$ cat config.mk
export PLATFORM = asap7
export DESIGN_NAME = imm_ext_arbiter
export DESIGN_NICKNAME = d
export VERILOG_FILES = /design/src/rtl/ext_pkg.sv /design/src/rtl/imm_ext_unit.sv /design/src/rtl/imm_ext_arbiter.sv
export SDC_FILE = /design/constraint.sdc
export NUM_CORES = 1
export LEC_CHECK = 0
export BUFFER_PORTS_ARGS = -buffer_cell BUFx2_ASAP7_75t_R
export CORE_MARGIN = 1
export CORE_UTILIZATION = 57
export CORNER = WC
export DETAILED_ROUTE_END_ITERATION = 10
export GPL_TIMING_DRIVEN = 0
export PLACE_DENSITY = 0.95
export SYNTH_ARGS = -nofsm -noshare
export SYNTH_HDL_FRONTEND = slang
export SYNTH_SLANG_ARGS = --single-unit
$ cat constraint.sdc
# times in ps, capacitances in fF
create_clock -name clk -period 1250 [get_ports clk]
set_input_delay 62.5 -clock clk [delete_from_list [all_inputs] [get_ports clk]]
set_output_delay 62.5 -clock clk [all_outputs]
set_load 2 [all_outputs]
$ cat src/rtl/ext_pkg.sv
// Immediate-extension mode encoding shared by the decoder and the
// extension arbiter.
package ext_pkg;

    typedef enum logic [1:0] {
        EXT_SEXT     = 2'b00,  // sign-extend 16 -> 32
        EXT_ZEXT     = 2'b01,  // zero-extend 16 -> 32
        EXT_SEXT_SH2 = 2'b10,  // sign-extend, then word-offset shift by 2
        EXT_UPPER    = 2'b11   // place immediate in the upper half
    } ext_mode_t;

endpackage

$ cat src/rtl/imm_ext_unit.sv
// Combinational 16-to-32-bit immediate extender.
module imm_ext_unit
    import ext_pkg::*;
(
    input  logic [15:0] imm,
    input  ext_mode_t   mode,
    output logic [31:0] result
);

    // Select the extension form for the requested mode.
    always_comb begin
        result = {{16{imm[15]}}, imm};
        case (mode)
            EXT_SEXT:     result = {{16{imm[15]}}, imm};
            EXT_ZEXT:     result = {16'h0000, imm};
            EXT_SEXT_SH2: result = {{14{imm[15]}}, imm, 2'b00};
            EXT_UPPER:    result = {imm, 16'h0000};
            default:      result = {{16{imm[15]}}, imm};
        endcase
    end

endmodule

$ cat src/rtl/imm_ext_arbiter.sv
// Round-robin arbiter time-sharing one immediate extender between NREQ
// requesters, with a single registered output slot and backpressure.
module imm_ext_arbiter
    import ext_pkg::*;
#(
    parameter int NREQ  = 2,
    parameter int ID_W  = 1,
    parameter int CNT_W = 16
) (
    input  logic                 clk,
    input  logic                 rst_n,
    input  logic [NREQ-1:0]      req_valid,
    output logic [NREQ-1:0]      req_ready,
    input  logic [16*NREQ-1:0]   req_imm,
    input  logic [2*NREQ-1:0]    req_mode,
    output logic                 out_valid,
    input  logic                 out_ready,
    output logic [31:0]          out_data,
    output logic [ID_W-1:0]      out_id,
    output logic [CNT_W-1:0]     xfer_count
);

    typedef enum logic {
        SLOT_EMPTY = 1'b0,
        SLOT_FULL  = 1'b1
    } slot_state_t;

    slot_state_t       state_q, state_d;
    logic [ID_W-1:0]   rr_ptr_q, rr_ptr_d;
    logic [ID_W-1:0]   out_id_q, out_id_d;
    logic [31:0]       out_data_q, out_data_d;
    logic [CNT_W-1:0]  xfer_count_q, xfer_count_d;

    logic              can_accept;
    logic              gnt_any;
    logic [ID_W-1:0]   gnt_idx;
    logic [15:0]       sel_imm;
    ext_mode_t         sel_mode;
    logic [31:0]       ext_result;

    // Requester index k positions after base, wrapping modulo NREQ
    // (base is always < NREQ, so one subtraction suffices).
    function automatic logic [ID_W-1:0] rr_index(input logic [ID_W-1:0] base, input int k);
        int s;
        s = int'(base) + k;
        if (s >= NREQ) s = s - NREQ;
        return s[ID_W-1:0];
    endfunction

    // Round-robin pick: first valid requester at or after rr_ptr. The grant
    // depends only on valids, slot state and out_ready, never on the payload.
    always_comb begin
        gnt_any    = 1'b0;
        gnt_idx    = '0;
        can_accept = (state_q == SLOT_EMPTY) || out_ready;
        for (int k = 0; k < NREQ; k++) begin
            if (!gnt_any && req_valid[rr_index(rr_ptr_q, k)]) begin
                gnt_any = 1'b1;
                gnt_idx = rr_index(rr_ptr_q, k);
            end
        end
        gnt_any = gnt_any && can_accept && rst_n;
    end

    // One-hot accept back to the winning requester.
    always_comb begin
        req_ready = '0;
        if (gnt_any) req_ready[gnt_idx] = 1'b1;
    end

    // Grant mux feeding the single shared extender.
    always_comb begin
        sel_imm  = req_imm[int'(gnt_idx)*16 +: 16];
        sel_mode = ext_mode_t'(req_mode[int'(gnt_idx)*2 +: 2]);
    end

    imm_ext_unit u_ext (
        .imm    (sel_imm),
        .mode   (sel_mode),
        .result (ext_result)
    );

    // Slot FSM next state, output register load, pointer advance and
    // saturating handshake count.
    always_comb begin
        state_d      = state_q;
        out_data_d   = out_data_q;
        out_id_d     = out_id_q;
        rr_ptr_d     = rr_ptr_q;
        xfer_count_d = xfer_count_q;

        if (state_q == SLOT_FULL && out_ready && xfer_count_q != '1)
            xfer_count_d = xfer_count_q + CNT_W'(1);

        if (gnt_any) begin
            out_data_d = ext_result;
            out_id_d   = gnt_idx;
            rr_ptr_d   = (gnt_idx == ID_W'(NREQ - 1)) ? '0 : gnt_idx + ID_W'(1);
        end

        case (state_q)
            SLOT_EMPTY: if (gnt_any) state_d = SLOT_FULL;
            SLOT_FULL: begin
                // Drain-and-refill keeps the slot full with no bubble.
                if (gnt_any)        state_d = SLOT_FULL;
                else if (out_ready) state_d = SLOT_EMPTY;
            end
            default: state_d = SLOT_EMPTY;
        endcase
    end

    // State register; reset discards any held result.
    always_ff @(posedge clk or negedge rst_n) begin
        if (!rst_n) begin
            state_q      <= SLOT_EMPTY;
            out_data_q   <= '0;
            out_id_q     <= '0;
            rr_ptr_q     <= '0;
            xfer_count_q <= '0;
        end else begin
            state_q      <= state_d;
            out_data_q   <= out_data_d;
            out_id_q     <= out_id_d;
            rr_ptr_q     <= rr_ptr_d;
            xfer_count_q <= xfer_count_d;
        end
    end

    assign out_valid  = (state_q == SLOT_FULL);
    assign out_data   = out_data_q;
    assign out_id     = out_id_q;
    assign xfer_count = xfer_count_q;

endmodule

; Word level (Yosys, flattened, before mapping)
; Cells that the tools add are included.
[word_totals]
reg_bits = 51
inputBits = 41
[classes]
addsub = 5
magnitude_cmp = 6
eq_ne = 4
shifts = 2
mux = 19
bitwise_logic = 1
reduce_logical = 9
[op_table]
columns = operator, count
row1 = one-hot mux 32 bit (4 select lines), 1
row2 = indexed part select 32 x 6 -> 16 bit, 1
row3 = adder 16 x 1 -> 16 bit (second input constant), 1
row4 = != test 16 bit (second input constant), 1
row5 = two-way mux 1 bit, 15
row6 = logical AND 1 bit, 6
row7 = less-than comparator 1 x 2 -> 1 bit (second input constant), 3
row8 = equality test 2 bit (second input constant), 2
row9 = indexed part select 4 x 3 -> 2 bit, 1
row10 = adder 1 x 1 -> 2 bit (second input constant), 1
row11 = equality test 2 x 1 -> 1 bit (second input constant), 1
row12 = >= comparator 1 x 2 -> 1 bit (second input constant), 1
row13 = >= comparator 2 bit (second input constant), 1
row14 = zero test 2 bit, 1
row15 = two-way mux 2 bit, 1
row16 = one-hot mux 1 bit (2 select lines), 1
row17 = subtractor 1 bit (second input constant), 2
row18 = adder 1 bit (second input constant), 1
row19 = demux 1 bit (select 1 bit), 1
row20 = >= comparator 1 bit (second input constant), 1
row21 = zero test 1 bit, 1
row22 = logical OR 1 bit, 1
row23 = inverter 1 bit, 1

; Longest topological paths before layout
; Gate-level depths: netlist of run 1.
[logic_depth]
word_depth = 13
mapped_depth = 7
mapped_depth_nobuf = 5

; Modules after synthesis
; Synthesis of run 1 repeated with hierarchy kept, for this count alone.
[unflattened]
hier_cells = 316
area_unflattened_um2 = 42.778
[modules_own_cells]
columns = mod, n_inst, cells_each, area_per_inst_um2, seq_area_each_um2
row1 = imm_ext_arbiter, 1, 272, 37.631, 19.333
row2 = imm_ext_unit, 1, 44, 5.147, 0.000

; Worst setup path after synthesis of run 1
; OpenSTA, ideal clock, no wires.
[synth_timing]
path_kind = reg-to-reg
startpoint = register xfer_count_q[1], in the netlist xfer_count[1]
endpoint = register xfer_count_q[11], in the netlist xfer_count[11]
t_arrival_ps = 417.0
path_slack_ps = 794.9
path_stages_with_launch = 6
n_path_buf = 0
period_less_slack_ps = 455.1
cell_sequence = DFFASRHQNx1 -> OR5x1 -> OR3x1 -> OR4x2 -> OR3x1 -> XNOR2x1
[synth_between]
elab_chain_cells = 2
elab_cells_between_ends = 3
[synth_lines]
columns = element, line
row1 = from (decl), imm_ext_arbiter.sv:32  ; logic [CNT_W-1:0] xfer_count_q, xfer_count_d;
row2 = from (signal assigned), imm_ext_arbiter.sv:125  ; xfer_count_q <= xfer_count_d;
row3 = "parallel branches: the longest is 2 deep, another holds adder 16 x 1 -> 16 bit", --
; Several ways; the timed one is not identified.
; A chain may end at the register's enable or synchronous reset.

; Worst setup path after layout of run 1
[layout_timing]
startpoint = register rr_ptr_q
endpoint = output port req_ready[1]
[layout_between]
elab_chain_cells = 13
elab_cells_between_ends = 25
[layout_lines]
columns = element, line
row1 = from (decl), imm_ext_arbiter.sv:29  ; logic [ID_W-1:0] rr_ptr_q, rr_ptr_d;
row2 = from (signal assigned), imm_ext_arbiter.sv:124  ; rr_ptr_q <= rr_ptr_d;
row3 = >= comparator 1 x 2 -> 1 bit or subtractor 1 bit (tied branches), imm_ext_arbiter.sv:46  ; if (s >= NREQ) s = s - NREQ;
row4 = two-way mux 1 bit, imm_ext_arbiter.sv:46
row5 = two-way mux 1 bit (not written as such) (2 in a row), imm_ext_arbiter.sv:57  ; if (!gnt_any && req_valid[rr_index(rr_ptr_q, k)]) begin
row6 = two-way mux 1 bit, imm_ext_arbiter.sv:57
row7 = zero test 1 bit, imm_ext_arbiter.sv:57
row8 = logical AND 1 bit, imm_ext_arbiter.sv:57
row9 = two-way mux 1 bit, imm_ext_arbiter.sv:57
row10 = less-than comparator 1 x 2 -> 1 bit (not written as such) or >= comparator 1 bit (tied branches), imm_ext_arbiter.sv:68  ; if (gnt_any) req_ready[gnt_idx] = 1'b1;
row11 = logical AND 1 bit (not written as such), imm_ext_arbiter.sv:68
row12 = two-way mux 1 bit (not written as such), imm_ext_arbiter.sv:68
row13 = demux 1 bit (select 1 bit), imm_ext_arbiter.sv:68
row14 = two-way mux 2 bit (*), imm_ext_arbiter.sv:68
row15 = to (decl), imm_ext_arbiter.sv:13  ; output logic [NREQ-1:0] req_ready,
; Every way passes the cells marked *; elsewhere a longest branch is shown, timed or not. The select of a mux whose other input is x is not followed.

==> flow_summary.json, run 1 <==
{
  "yosys-top-cells-count": "INVx1, DFFASRHQNx1, AND3x1",
  "reg2reg_slack_ps": 758,
  "intPower_mw": 0.0722,
  "synth.top_cells.by_area": "DFFASRHQNx1, AND3x1, INVx1",
  "yosys.area.top_type": "DFFASRHQNx1",
  "drtPass1Iterations": 4,
  "gp_congestion": 0.539,
  "cp-start-kind": "register",
  "synth_top_flop_cell": "DFFASRHQNx1",
  "worst_slew_pin_slew_ps": 109,
  "final_layout_size_suffix_gt1_share_pct": 33.9,
  "wl_m3_um": 423,
  "worstSetupPathType": "reg2out",
  "rsz0062_at_grt": "false",
  "ant_nets": 0,
  "syn_area_um2": 40.8,
  "setup_tns_ps": 0,
  "insertion_delay_ps": 83,
  "worstPathArrival_ps": 450,
  "status": "complete, no violations",
  "crit_path_start": "rr_ptr_q",
  "drc": 0,
  "drtIter0Drc": 77,
  "dr_wl_m4_um": 138,
  "design_area_um2": 52.6,
  "io_buffers": 92,
  "coreArea_um2": 70.5,
  "h-tree-depth": 2,
  "cap_violations": 0,
  "crit_path_end": "req_ready[1]",
  "synth_top_cell_area_share_pct": 47.4,
  "r2r_cells": 7,
  "yosysSeqAreaShare_pct": 47.4,
  "critPathRequiredTime_ps": 1188,
  "nNetsFinal": 483,
  "place_hpwl_um": 729,
  "hold_slack_ps": 17.1,
  "avgViaCountPerCell": 6.45,
  "reg2reg_from": "rr_ptr_q",
  "routed_wl_um": 882,
  "p_clk_share_pct": 13.3,
  "vias": 3253,
  "ir_worst_vdd_v": 0.000699,
  "die_area_um2": 109,
  "wl_m2_um": 291,
  "grt_pass1_wl_um": 1450,
  "period_share_pct": 41.0,
  "p_sw_share_pct": 37.2,
  "clkSinkCount": 51,
  "holdCritPathClass": "in2async",
  "cp_max_fo": 10,
  "clock_skew_ps": 7.99,
  "grt_pass1_vias": 3173,
  "yosysWarnings": 1,
  "synth.most_common_cell": "INVx1",
  "area_delta_synth_final_pct": 29.1,
  "end_kind": "output pin",
  "cts_resized": 0,
  "cts_tree": "built",
  "p_comb_share_pct": 41.4,
  "rows": 31,
  "path_clk_slew_ps": 66,
  "finalSetupViolCount": 0,
  "die_h_um": 10.5,
  "leakage_nw": 454,
  "synth_cell_types": 27,
  "grt_max_degree": 23,
  "max_freq_mhz": 1950,
  "min_period_ps": 512,
  "grt_use_total_pct": 9.95,
  "p_seq_share_pct": 45.3,
  "die_w_um": 10.5,
  "clockBufferDepth": 2,
  "post_dp_cell_area_um2": 52.0,
  "overflow": 0,
  "slew_violations": 0,
  "antenna_cells": 0,
  "synth_area_per_cell_um2": 0.141,
  "cts_setup_buffers": 0,
  "async_flop_share_pct": 100,
  "utilization_pct": 74.7,
  "start_util_pct": 57.9,
  "boundaryPins": 93,
  "cellPowerDensity_mw_per_mm2": 2200,
  "hold_viol_final": 0,
  "fill_cells": 355,
  "synth_seq_cells": 51,
  "syn_inst": 289,
  "wl_per_cell_um": 1.75,
  "numCtsBuffers": 5,
  "maxSlewHeadroom_pct": 65.9,
  "root_buffer": "BUFx2",
  "worstReg2RegEnd": "out_data[22]",
  "power_switching_mw": 0.0430
}
[worst min-delay path by stage]
stage / startpoint / end / slack, ps / cells past startpoint
after CTS: rst_n / xfer_count[15] / 17 / 3
after detailed placement: rst_n / xfer_count[9] / 79 / 1
after global routing: rst_n / xfer_count[15] / 11 / 3
final: rst_n / xfer_count[15] / 17 / 3
after floorplan: rst_n / out_data[0] / 34 / 0
after global placement: out_data[20] / out_data[20] / 83 / 1
[power by group through the flow]
stage | logic (mW) | clock network, mW | registers, mW
finish | 0.0478 | 0.0154 | 0.0524
global route | 0.0502 | 0.0163 | 0.0530
CTS | 0.0480 | 0.0153 | 0.0524
detailed placement | 0.0478 | 0 | 0.0535
global placement | 0.0468 | 0 | 0.0532
floorplan | 0.0320 | 0 | 0.0523
[kinds of logic (layout without fill, tap and decap cells)]
kind of cell	Yosys count	count (layout)	share of synthesized area (%)
other	1	51	0.107
XOR/XNOR	11	11	4.36
flip-flops	51	51	47.4
AO/OA/AOI/OAI	72	72	20.6
buffers and inverters	70	173	8.58
AND/OR/NAND/NOR	84	84	19.0
[placed cells by master (no fill, tap or decap)]
| cell | n |
|---|---|
| OR4x2 | 5 |
| NOR3x1 | 1 |
| OR4x1 | 2 |
| BUFx2 | 115 |
| AND4x1 | 4 |
| DFFASRHQNx1 | 51 |
| INVx1 | 55 |
| OR2x2 | 1 |
| AND2x2 | 8 |
| AND3x1 | 30 |
| NAND2x1 | 17 |
| XNOR2x2 | 10 |
| AO22x1 | 1 |
| BUFx12 | 1 |
| OR5x1 | 1 |
| OR3x1 | 7 |
| AOI21x1 | 5 |
| INVx3 | 1 |
| AO221x1 | 14 |
| OA21x2 | 6 |
| BUFx12f | 1 |
| OA22x2 | 1 |
| NAND3x1 | 1 |
| NOR2x1 | 7 |
| AOI22x1 | 14 |
| TIEHIx1 | 51 |
| AO21x1 | 27 |
| OAI21x1 | 3 |
| OA211x2 | 1 |
| XNOR2x1 | 1 |
[registers in the layout, indices dropped and copies added, names as in the netlist]
name	flops
out_id	1
xfer_count	16
rr_ptr_q	1
out_valid	1
out_data	32
[per-stage QoR]
step	total power [mW]	cells	setup slack [ps]
2_1_floorplan	0.0843	339	795
3_3_place_gp	0.0999	493	694
3_5_place_dp	0.101	495	770
4_1_cts	0.116	504	742
5_1_grt	0.120	504	724
6_report	0.116	504	738
[cell type report]
type / count / area (um2) / area share, %
Inverter: 55 / 2.41 / 4.57
Buffer: 15 / 1.09 / 2.08
Tie cell: 51 / 2.23 / 4.24
Clock buffer: 6 / 0.437 / 0.831
Sequential cell: 51 / 19.3 / 36.7
Timing Repair Buffer: 96 / 7.35 / 14.0
Tap cell: 62 / 1.81 / 3.43
Clock inverter: 1 / 0.0729 / 0.138
Multi-Input combinational cell: 167 / 17.9 / 34.0
[worst max-delay path, stage by stage, from the launching register on]
cell	delay, ps
DFFASRHQNx1	118
NAND2x1	52
NAND2x1	47
BUFx2	63
NOR2x1	40
BUFx2	45
[layer usage]
metal  global-route usage (%)  share of wire, %
M6                          0                 0
M4                       4.89                16
M2                       20.7                33
M5                       2.75               3.4
M3                       20.4                48
M7                          0                 0
[repair_timing]
item | 4_1_cts | 5_1_grt
hold endpoints to repair | 11 | 0
setup endpoints to repair | 0 | 0
hold buffers | 2 | 0
Power figures use the tool's default switching activity.
==> inputs of run 2 (changes only) <==
ABC_AREA = 1   (was not set)
CORE_UTILIZATION = 55   (was 57)
PLACE_DENSITY = 0.9   (was 0.95)
clock period = 490 ps   (was 1250 ps; I/O delays follow)
==> run 2 against run 1 <==
- design area is 24% higher
- flip-flop and latch count unchanged
- global-route usage shrank 0.17 points
- highest routed layer unchanged
==> flow_summary.json, run 2 <==
{
  "cellPowerDensity_mw_per_mm2": 4870,
  "die_h_um": 11.6,
  "slew_violations": 0,
  "cp-start-kind": "register",
  "leakage_nw": 626,
  "wl_m3_um": 551,
  "p_clk_share_pct": 15.6,
  "crit_path_top_delay_cell": "DFFASRHQNx1",
  "path_clk_slew_ps": 67,
  "synth_top_flop_cell": "DFFASRHQNx1",
  "yosysSeqAreaShare_pct": 38.0,
  "h-tree-depth": 2,
  "ir_worst_vdd_v": 0.00219,
  "clkSinkCount": 51,
  "cp_max_fo": 10,
  "drtPass1Iterations": 4,
  "place_hpwl_um": 835,
  "syn_inst": 374,
  "start_util_pct": 56.3,
  "power_switching_mw": 0.126,
  "intPower_mw": 0.192,
  "utilization_pct": 72.3,
  "dr_wl_m4_um": 103,
  "syn_area_um2": 50.8,
  "setup_tns_ps": 0,
  "hold_slack_ps": 2.68,
  "synth-simple-area-share_pct": 31.2,
  "yosysWarnings": 1,
  "synth.most_common_cell": "INVx1",
  "critPathRequiredTime_ps": 466,
  "p_sw_share_pct": 39.5,
  "grt_use_total_pct": 9.78,
  "maxSlewHeadroom_pct": 51.3,
  "die_w_um": 11.6,
  "ant_nets": 0,
  "gp_congestion": 0.551,
  "synth_top_cell_area_share_pct": 38.0,
  "max_freq_mhz": 2130,
  "min_period_ps": 468,
  "synth_cell_types": 29,
  "numCtsBuffers": 5,
  "synth.top_cells.by_area": "DFFASRHQNx1, NAND2x1, AOI21x1",
  "drc": 0,
  "worstSetupPathType": "reg2out",
  "grt_pass1_wl_um": 1730,
  "synth_adder_area_share_pct": 0,
  "largest_reg_flops": 32,
  "area_delta_synth_final_pct": 28.5,
  "clockBufferDepth": 2,
  "synth_area_per_cell_um2": 0.136,
  "root_buffer": "BUFx2",
  "final_common_cell": "BUFx2",
  "die_area_um2": 135,
  "grt_pass1_vias": 3755,
  "cts_tree": "built",
  "final_cell_mix": "BUFx2, INVx1, DFFASRHQNx1, TIEHIx1, NAND2x1",
  "p_comb_share_pct": 46.3,
  "synth_seq_cells": 51,
  "hold_viol_final": 0,
  "drtIter0Drc": 51,
  "period_share_pct": 95.6,
  "status": "complete, no violations",
  "antenna_cells": 0,
  "rows": 35,
  "wl_m2_um": 345,
  "insertion_delay_ps": 85,
  "finalSetupViolCount": 0,
  "worst-path-buf-inv": 2,
  "path_common_cell": "NAND2x2",
  "routed_wl_um": 1070,
  "clock_skew_ps": 9.51,
  "vias": 3750,
  "cap_violations": 0,
  "synth-xor-area-share_pct": 1.89,
  "yosys-top-cells-count": "INVx1, DFFASRHQNx1, NAND2x1",
  "nNetsFinal": 597,
  "synth_comb_area_leader": "simple AND/OR/NAND/NOR gates",
  "boundaryPins": 93,
  "cpPeakStageDelay_ps": 124,
  "final_layout_size_suffix_gt1_share_pct": 39.5,
  "yosys.area.top_type": "DFFASRHQNx1",
  "avgViaCountPerCell": 5.98,
  "p_seq_share_pct": 38.1,
  "wl_per_cell_um": 1.70,
  "end_kind": "output pin",
  "holdCritPathClass": "in2reg",
  "path_cells": "NAND2x2 > NAND2x2 > BUFx3 > NOR2x1 > BUFx2",
  "synth_compound_area_share_pct": 18.1,
  "rsz0062_at_grt": "false",
  "async_flop_share_pct": 100,
  "crit_family": "simple AND/OR/NAND/NOR gates",
  "worst_slew_pin_slew_ps": 156,
  "grt_max_degree": 31,
  "coreArea_um2": 90.3,
  "io_buffers": 92,
  "worstPathArrival_ps": 444,
  "overflow": 0
}
==> run 2: power by group through the flow <==
stage,combinational [mW],clock (mW),sequential (mW)
final,0.147,0.0498,0.121
after floorplan,0.105,0,0.122
after global routing,0.155,0.0532,0.123
after detailed placement,0.143,0,0.124
after CTS,0.147,0.0505,0.122
after global placement,0.140,0,0.123
==> run 2: worst paths after layout <==
kind / startpoint / to / slack (ps) / depth (start not counted)
worst max-delay path: rr_ptr_q / req_ready[1] / 22 / 5
worst min-delay path: req_imm[7] / out_data[23] / 3 / 5
worst max register to register: rr_ptr_q / out_data[12] / 42 / 7
worst min register to register: xfer_count[15] / xfer_count[15] / 84 / 1
max in group asynchronous: rst_n / out_data[9] / 393 / 5
min in group asynchronous: rst_n / out_data[29] / 8 / 5
==> run 2: logic make-up (layout without fill, tap and decap cells) <==
group                  after synthesis  in the layout
other                                1             51
flip-flops                          51             51
XOR/XNOR                             6              6
buffers and inverters               93            226
AND/OR/NAND/NOR                    145            145
AO/OA/AOI/OAI                       78             78
==> run 2: per-stage QoR <==
stage | std cells | instance area (um2) | total power, mW | setup slack, ps
2_1_floorplan | 424 | 53.0 | 0.227 | 91.8
3_3_place_gp | 586 | 61.8 | 0.264 | -19.4
3_5_place_dp | 587 | 62.1 | 0.267 | 50.6
4_1_cts | 623 | 65.0 | 0.319 | 14.3
5_1_grt | 627 | 65.3 | 0.331 | 3.49
6_report | 627 | 65.3 | 0.318 | 21.5
==> run 2: worst min-delay path: cells and delay by family <==
kind | cells | cell delay (ps)
simple gates | 2 | 40
compound gates | 2 | 35
buf+inv | 1 | 24
==> run 2: cell type report <==
cell class | instances | area, um2
Buffer | 14 | 1.90
Clock buffer | 8 | 0.787
Fill cell | 470 | 25.0
Inverter | 79 | 3.57
Multi-Input combinational cell | 229 | 26.1
Sequential cell | 51 | 19.3
Tap cell | 70 | 2.04
Tie cell | 51 | 2.23
Timing Repair Buffer | 125 | 9.37
==> run 2: metal layers <==
metal | global-route usage, % | part of all wire [%]
M5 | 3.61 | 6.3
M6 | 0 | 0
M4 | 2.60 | 9.7
M3 | 21.1 | 52
M7 | 0 | 0
M2 | 20.4 | 32
==> run 2: what timing repair did <==
| action | 4_1_cts | 5_1_grt |
|---|---|---|
| setup buffers | 1 | 0 |
| hold buffers | 27 | 4 |
| endpoints found under the setup margin | 1 | 1 |
| endpoints found under the hold margin | 39 | 4 |
| gates resized for setup | 1 | 1 |
==> inputs of run 3 (changes only) <==
CORE_UTILIZATION = 60   (was 55)
PLACE_DENSITY = 0.95   (was 0.9)
clock period = 590 ps   (was 490 ps; I/O delays follow)
==> run 3 against run 2 <==
- the run now ends with negative hold slack unresolved
- count of clock-buffer cells in the layout down 1
- flip-flop and latch count unchanged
- global-route usage rose by 0.90 points
- sequential share of layout area is 0.58 points higher
- sequential power fell by 17%
- final cell count down 3.2%
- clock skew increased by 1.1 ps
- utilization is 6.5 points higher
- non-clock buffer count decreased by 16
- critical path depth rose by 2
- via count is 1.9% lower
- critical path type unchanged
==> flow_summary.json, run 3 (synthesis results as in run 2) <==
{
  "status": "complete, but fails checks",
  "violations": "negative hold slack",
  "holdCritPathClass": "in2reg",
  "hp-start": "req_imm[24]",
  "antenna_cells": 0,
  "rows": 33,
  "setup_tns_ps": 0,
  "end_kind": "output pin",
  "finalSetupViolCount": 0,
  "die_w_um": 11.2,
  "p_clk_share_pct": 16.1,
  "clockBufferDepth": 2,
  "power_switching_mw": 0.106,
  "reg2reg_from": "xfer_count[1]",
  "grt_use_total_pct": 10.7,
  "worst_slew_pin_slew_ps": 119,
  "dp.cells": 584,
  "avgViaCountPerCell": 6.06,
  "path_common_cell": "NAND2x1",
  "io_buffers": 92,
  "p_comb_share_pct": 45.7,
  "nNetsFinal": 581,
  "root_buffer": "BUFx2",
  "cpPeakStageDelay_ps": 119,
  "r2r_cells": 7,
  "die_h_um": 11.2,
  "cellPowerDensity_mw_per_mm2": 4130,
  "hold_viol_final": 1,
  "worstReg2RegEnd": "xfer_count[13]",
  "max_freq_mhz": 1960,
  "min_period_ps": 511,
  "overflow": 0,
  "worstSetupPathType": "reg2out",
  "drc": 0,
  "drtIter0Drc": 51,
  "wl_per_cell_um": 1.74,
  "place_hpwl_um": 859,
  "cts_setup_buffers": 0,
  "insertion_delay_ps": 89,
  "drtPass1Iterations": 5,
  "largest_reg_flops": 32,
  "cap_violations": 0,
  "critPathRequiredTime_ps": 561,
  "boundaryPins": 93,
  "hold_depth": 5,
  "finalPower_mw": 0.264,
  "cp-start-kind": "register",
  "ir_worst_vdd_v": 0.00178,
  "final_cell_mix": "BUFx2, INVx1, DFFASRHQNx1, TIEHIx1, NAND2x1",
  "p_seq_share_pct": 38.2,
  "crit_path_top_delay_cell": "DFFASRHQNx1",
  "gp_congestion": 0.555,
  "grt_pass1_vias": 3733,
  "instances_no_fill": 607,
  "worst-path-buf-inv": 4,
  "h-tree-depth": 2,
  "p_sw_share_pct": 40.1,
  "numCtsBuffers": 5,
  "grt_pass1_wl_um": 1730,
  "final_common_cell": "BUFx2",
  "crit_path_start": "out_valid",
  "routed_wl_um": 1050,
  "vias": 3680,
  "grt_max_degree": 22,
  "rsz0062_at_grt": "false",
  "clkSinkCount": 51,
  "start_util_pct": 62.5,
  "crit_path_end": "req_ready[0]",
  "hold_slack_ps": -0.738,
  "area_delta_synth_final_pct": 26.0,
  "maxSlewHeadroom_pct": 62.8,
  "crit_family": "buffers and inverters",
  "coreArea_um2": 81.3,
  "intPower_mw": 0.158,
  "cts_tree": "built",
  "path_depth": 7,
  "path_cells": "INVx2 > NAND2x1 > NAND2x1 > BUFx3 > BUFx4f > NOR2x1 > BUFx2",
  "die_area_um2": 126,
  "path_clk_slew_ps": 71,
  "reg2reg_slack_ps": 146,
  "period_share_pct": 86.7,
  "clock_skew_ps": 10.6,
  "slew_violations": 0,
  "leakage_nw": 613,
  "cp_max_fo": 10,
  "worstPathArrival_ps": 482,
  "final_layout_size_suffix_gt1_share_pct": 37.5,
  "ant_nets": 0
}
## run 3: worst register-to-register path, stage by stage (launching register included)
cell and delay [ps]:
DFFASRHQNx1 133, NOR2x2 45, NAND2x2 38, NOR2x2 30
AOI21x1 64, BUFx6f 59, OAI21x1 30, NAND2x2 18
## run 3: area by class of cell
type | instances | area [um2]
Tap cell | 66 | 1.92
Clock buffer | 7 | 0.714
Fill cell | 374 | 17.3
Tie cell | 51 | 2.23
Timing Repair Buffer | 109 | 8.31
Clock inverter | 1 | 0.0875
Inverter | 79 | 3.57
Buffer | 14 | 1.87
Multi-Input combinational cell | 229 | 26.0
Sequential cell | 51 | 19.3
## run 3: how the worst min path moves through the flow
stage / end
floorplan: out_data[0]
finish: out_data[8]
global route: out_data[8]
CTS: out_data[8]
global placement: out_valid
detailed placement: rr_ptr_q
## run 3: power groups by stage
| stage | logic [mW] | registers, mW | clock network [mW] |
|---|---|---|---|
| 6_report | 0.121 | 0.101 | 0.0426 |
| 5_1_grt | 0.127 | 0.102 | 0.0446 |
| 4_1_cts | 0.121 | 0.101 | 0.0422 |
| 3_5_place_dp | 0.119 | 0.103 | 0 |
| 3_3_place_gp | 0.117 | 0.103 | 0 |
| 2_1_floorplan | 0.0875 | 0.101 | 0 |
## run 3: what timing repair did
item | CTS | global route
hold buffers | 10 | 5
hold endpoints to repair | 54 | 5
gates resized for setup | 0 | 0
## run 3: per-layer routing
layer	global-route usage (%)	wire length [um]	vias up
M1	-	-	1422
M6	0	0	0
M3	23.0	546	283
M7	0	0	-
M2	22.2	326	1911
M5	3.27	53	0
M4	3.44	127	64
## run 3: stage by stage
stage               utilization (%)  hold WS, ps  area [um2]  setup slack (ps)
floorplan                         -         1.25        53.0               192
global placement               75.8         78.2        61.6              74.9
detailed placement             76.4         40.2        62.2               161
CTS                            78.3        0.728        63.7              80.0
global route                   78.8        0.396        64.0              60.1
finish                         78.8       -0.738        64.0              78.7
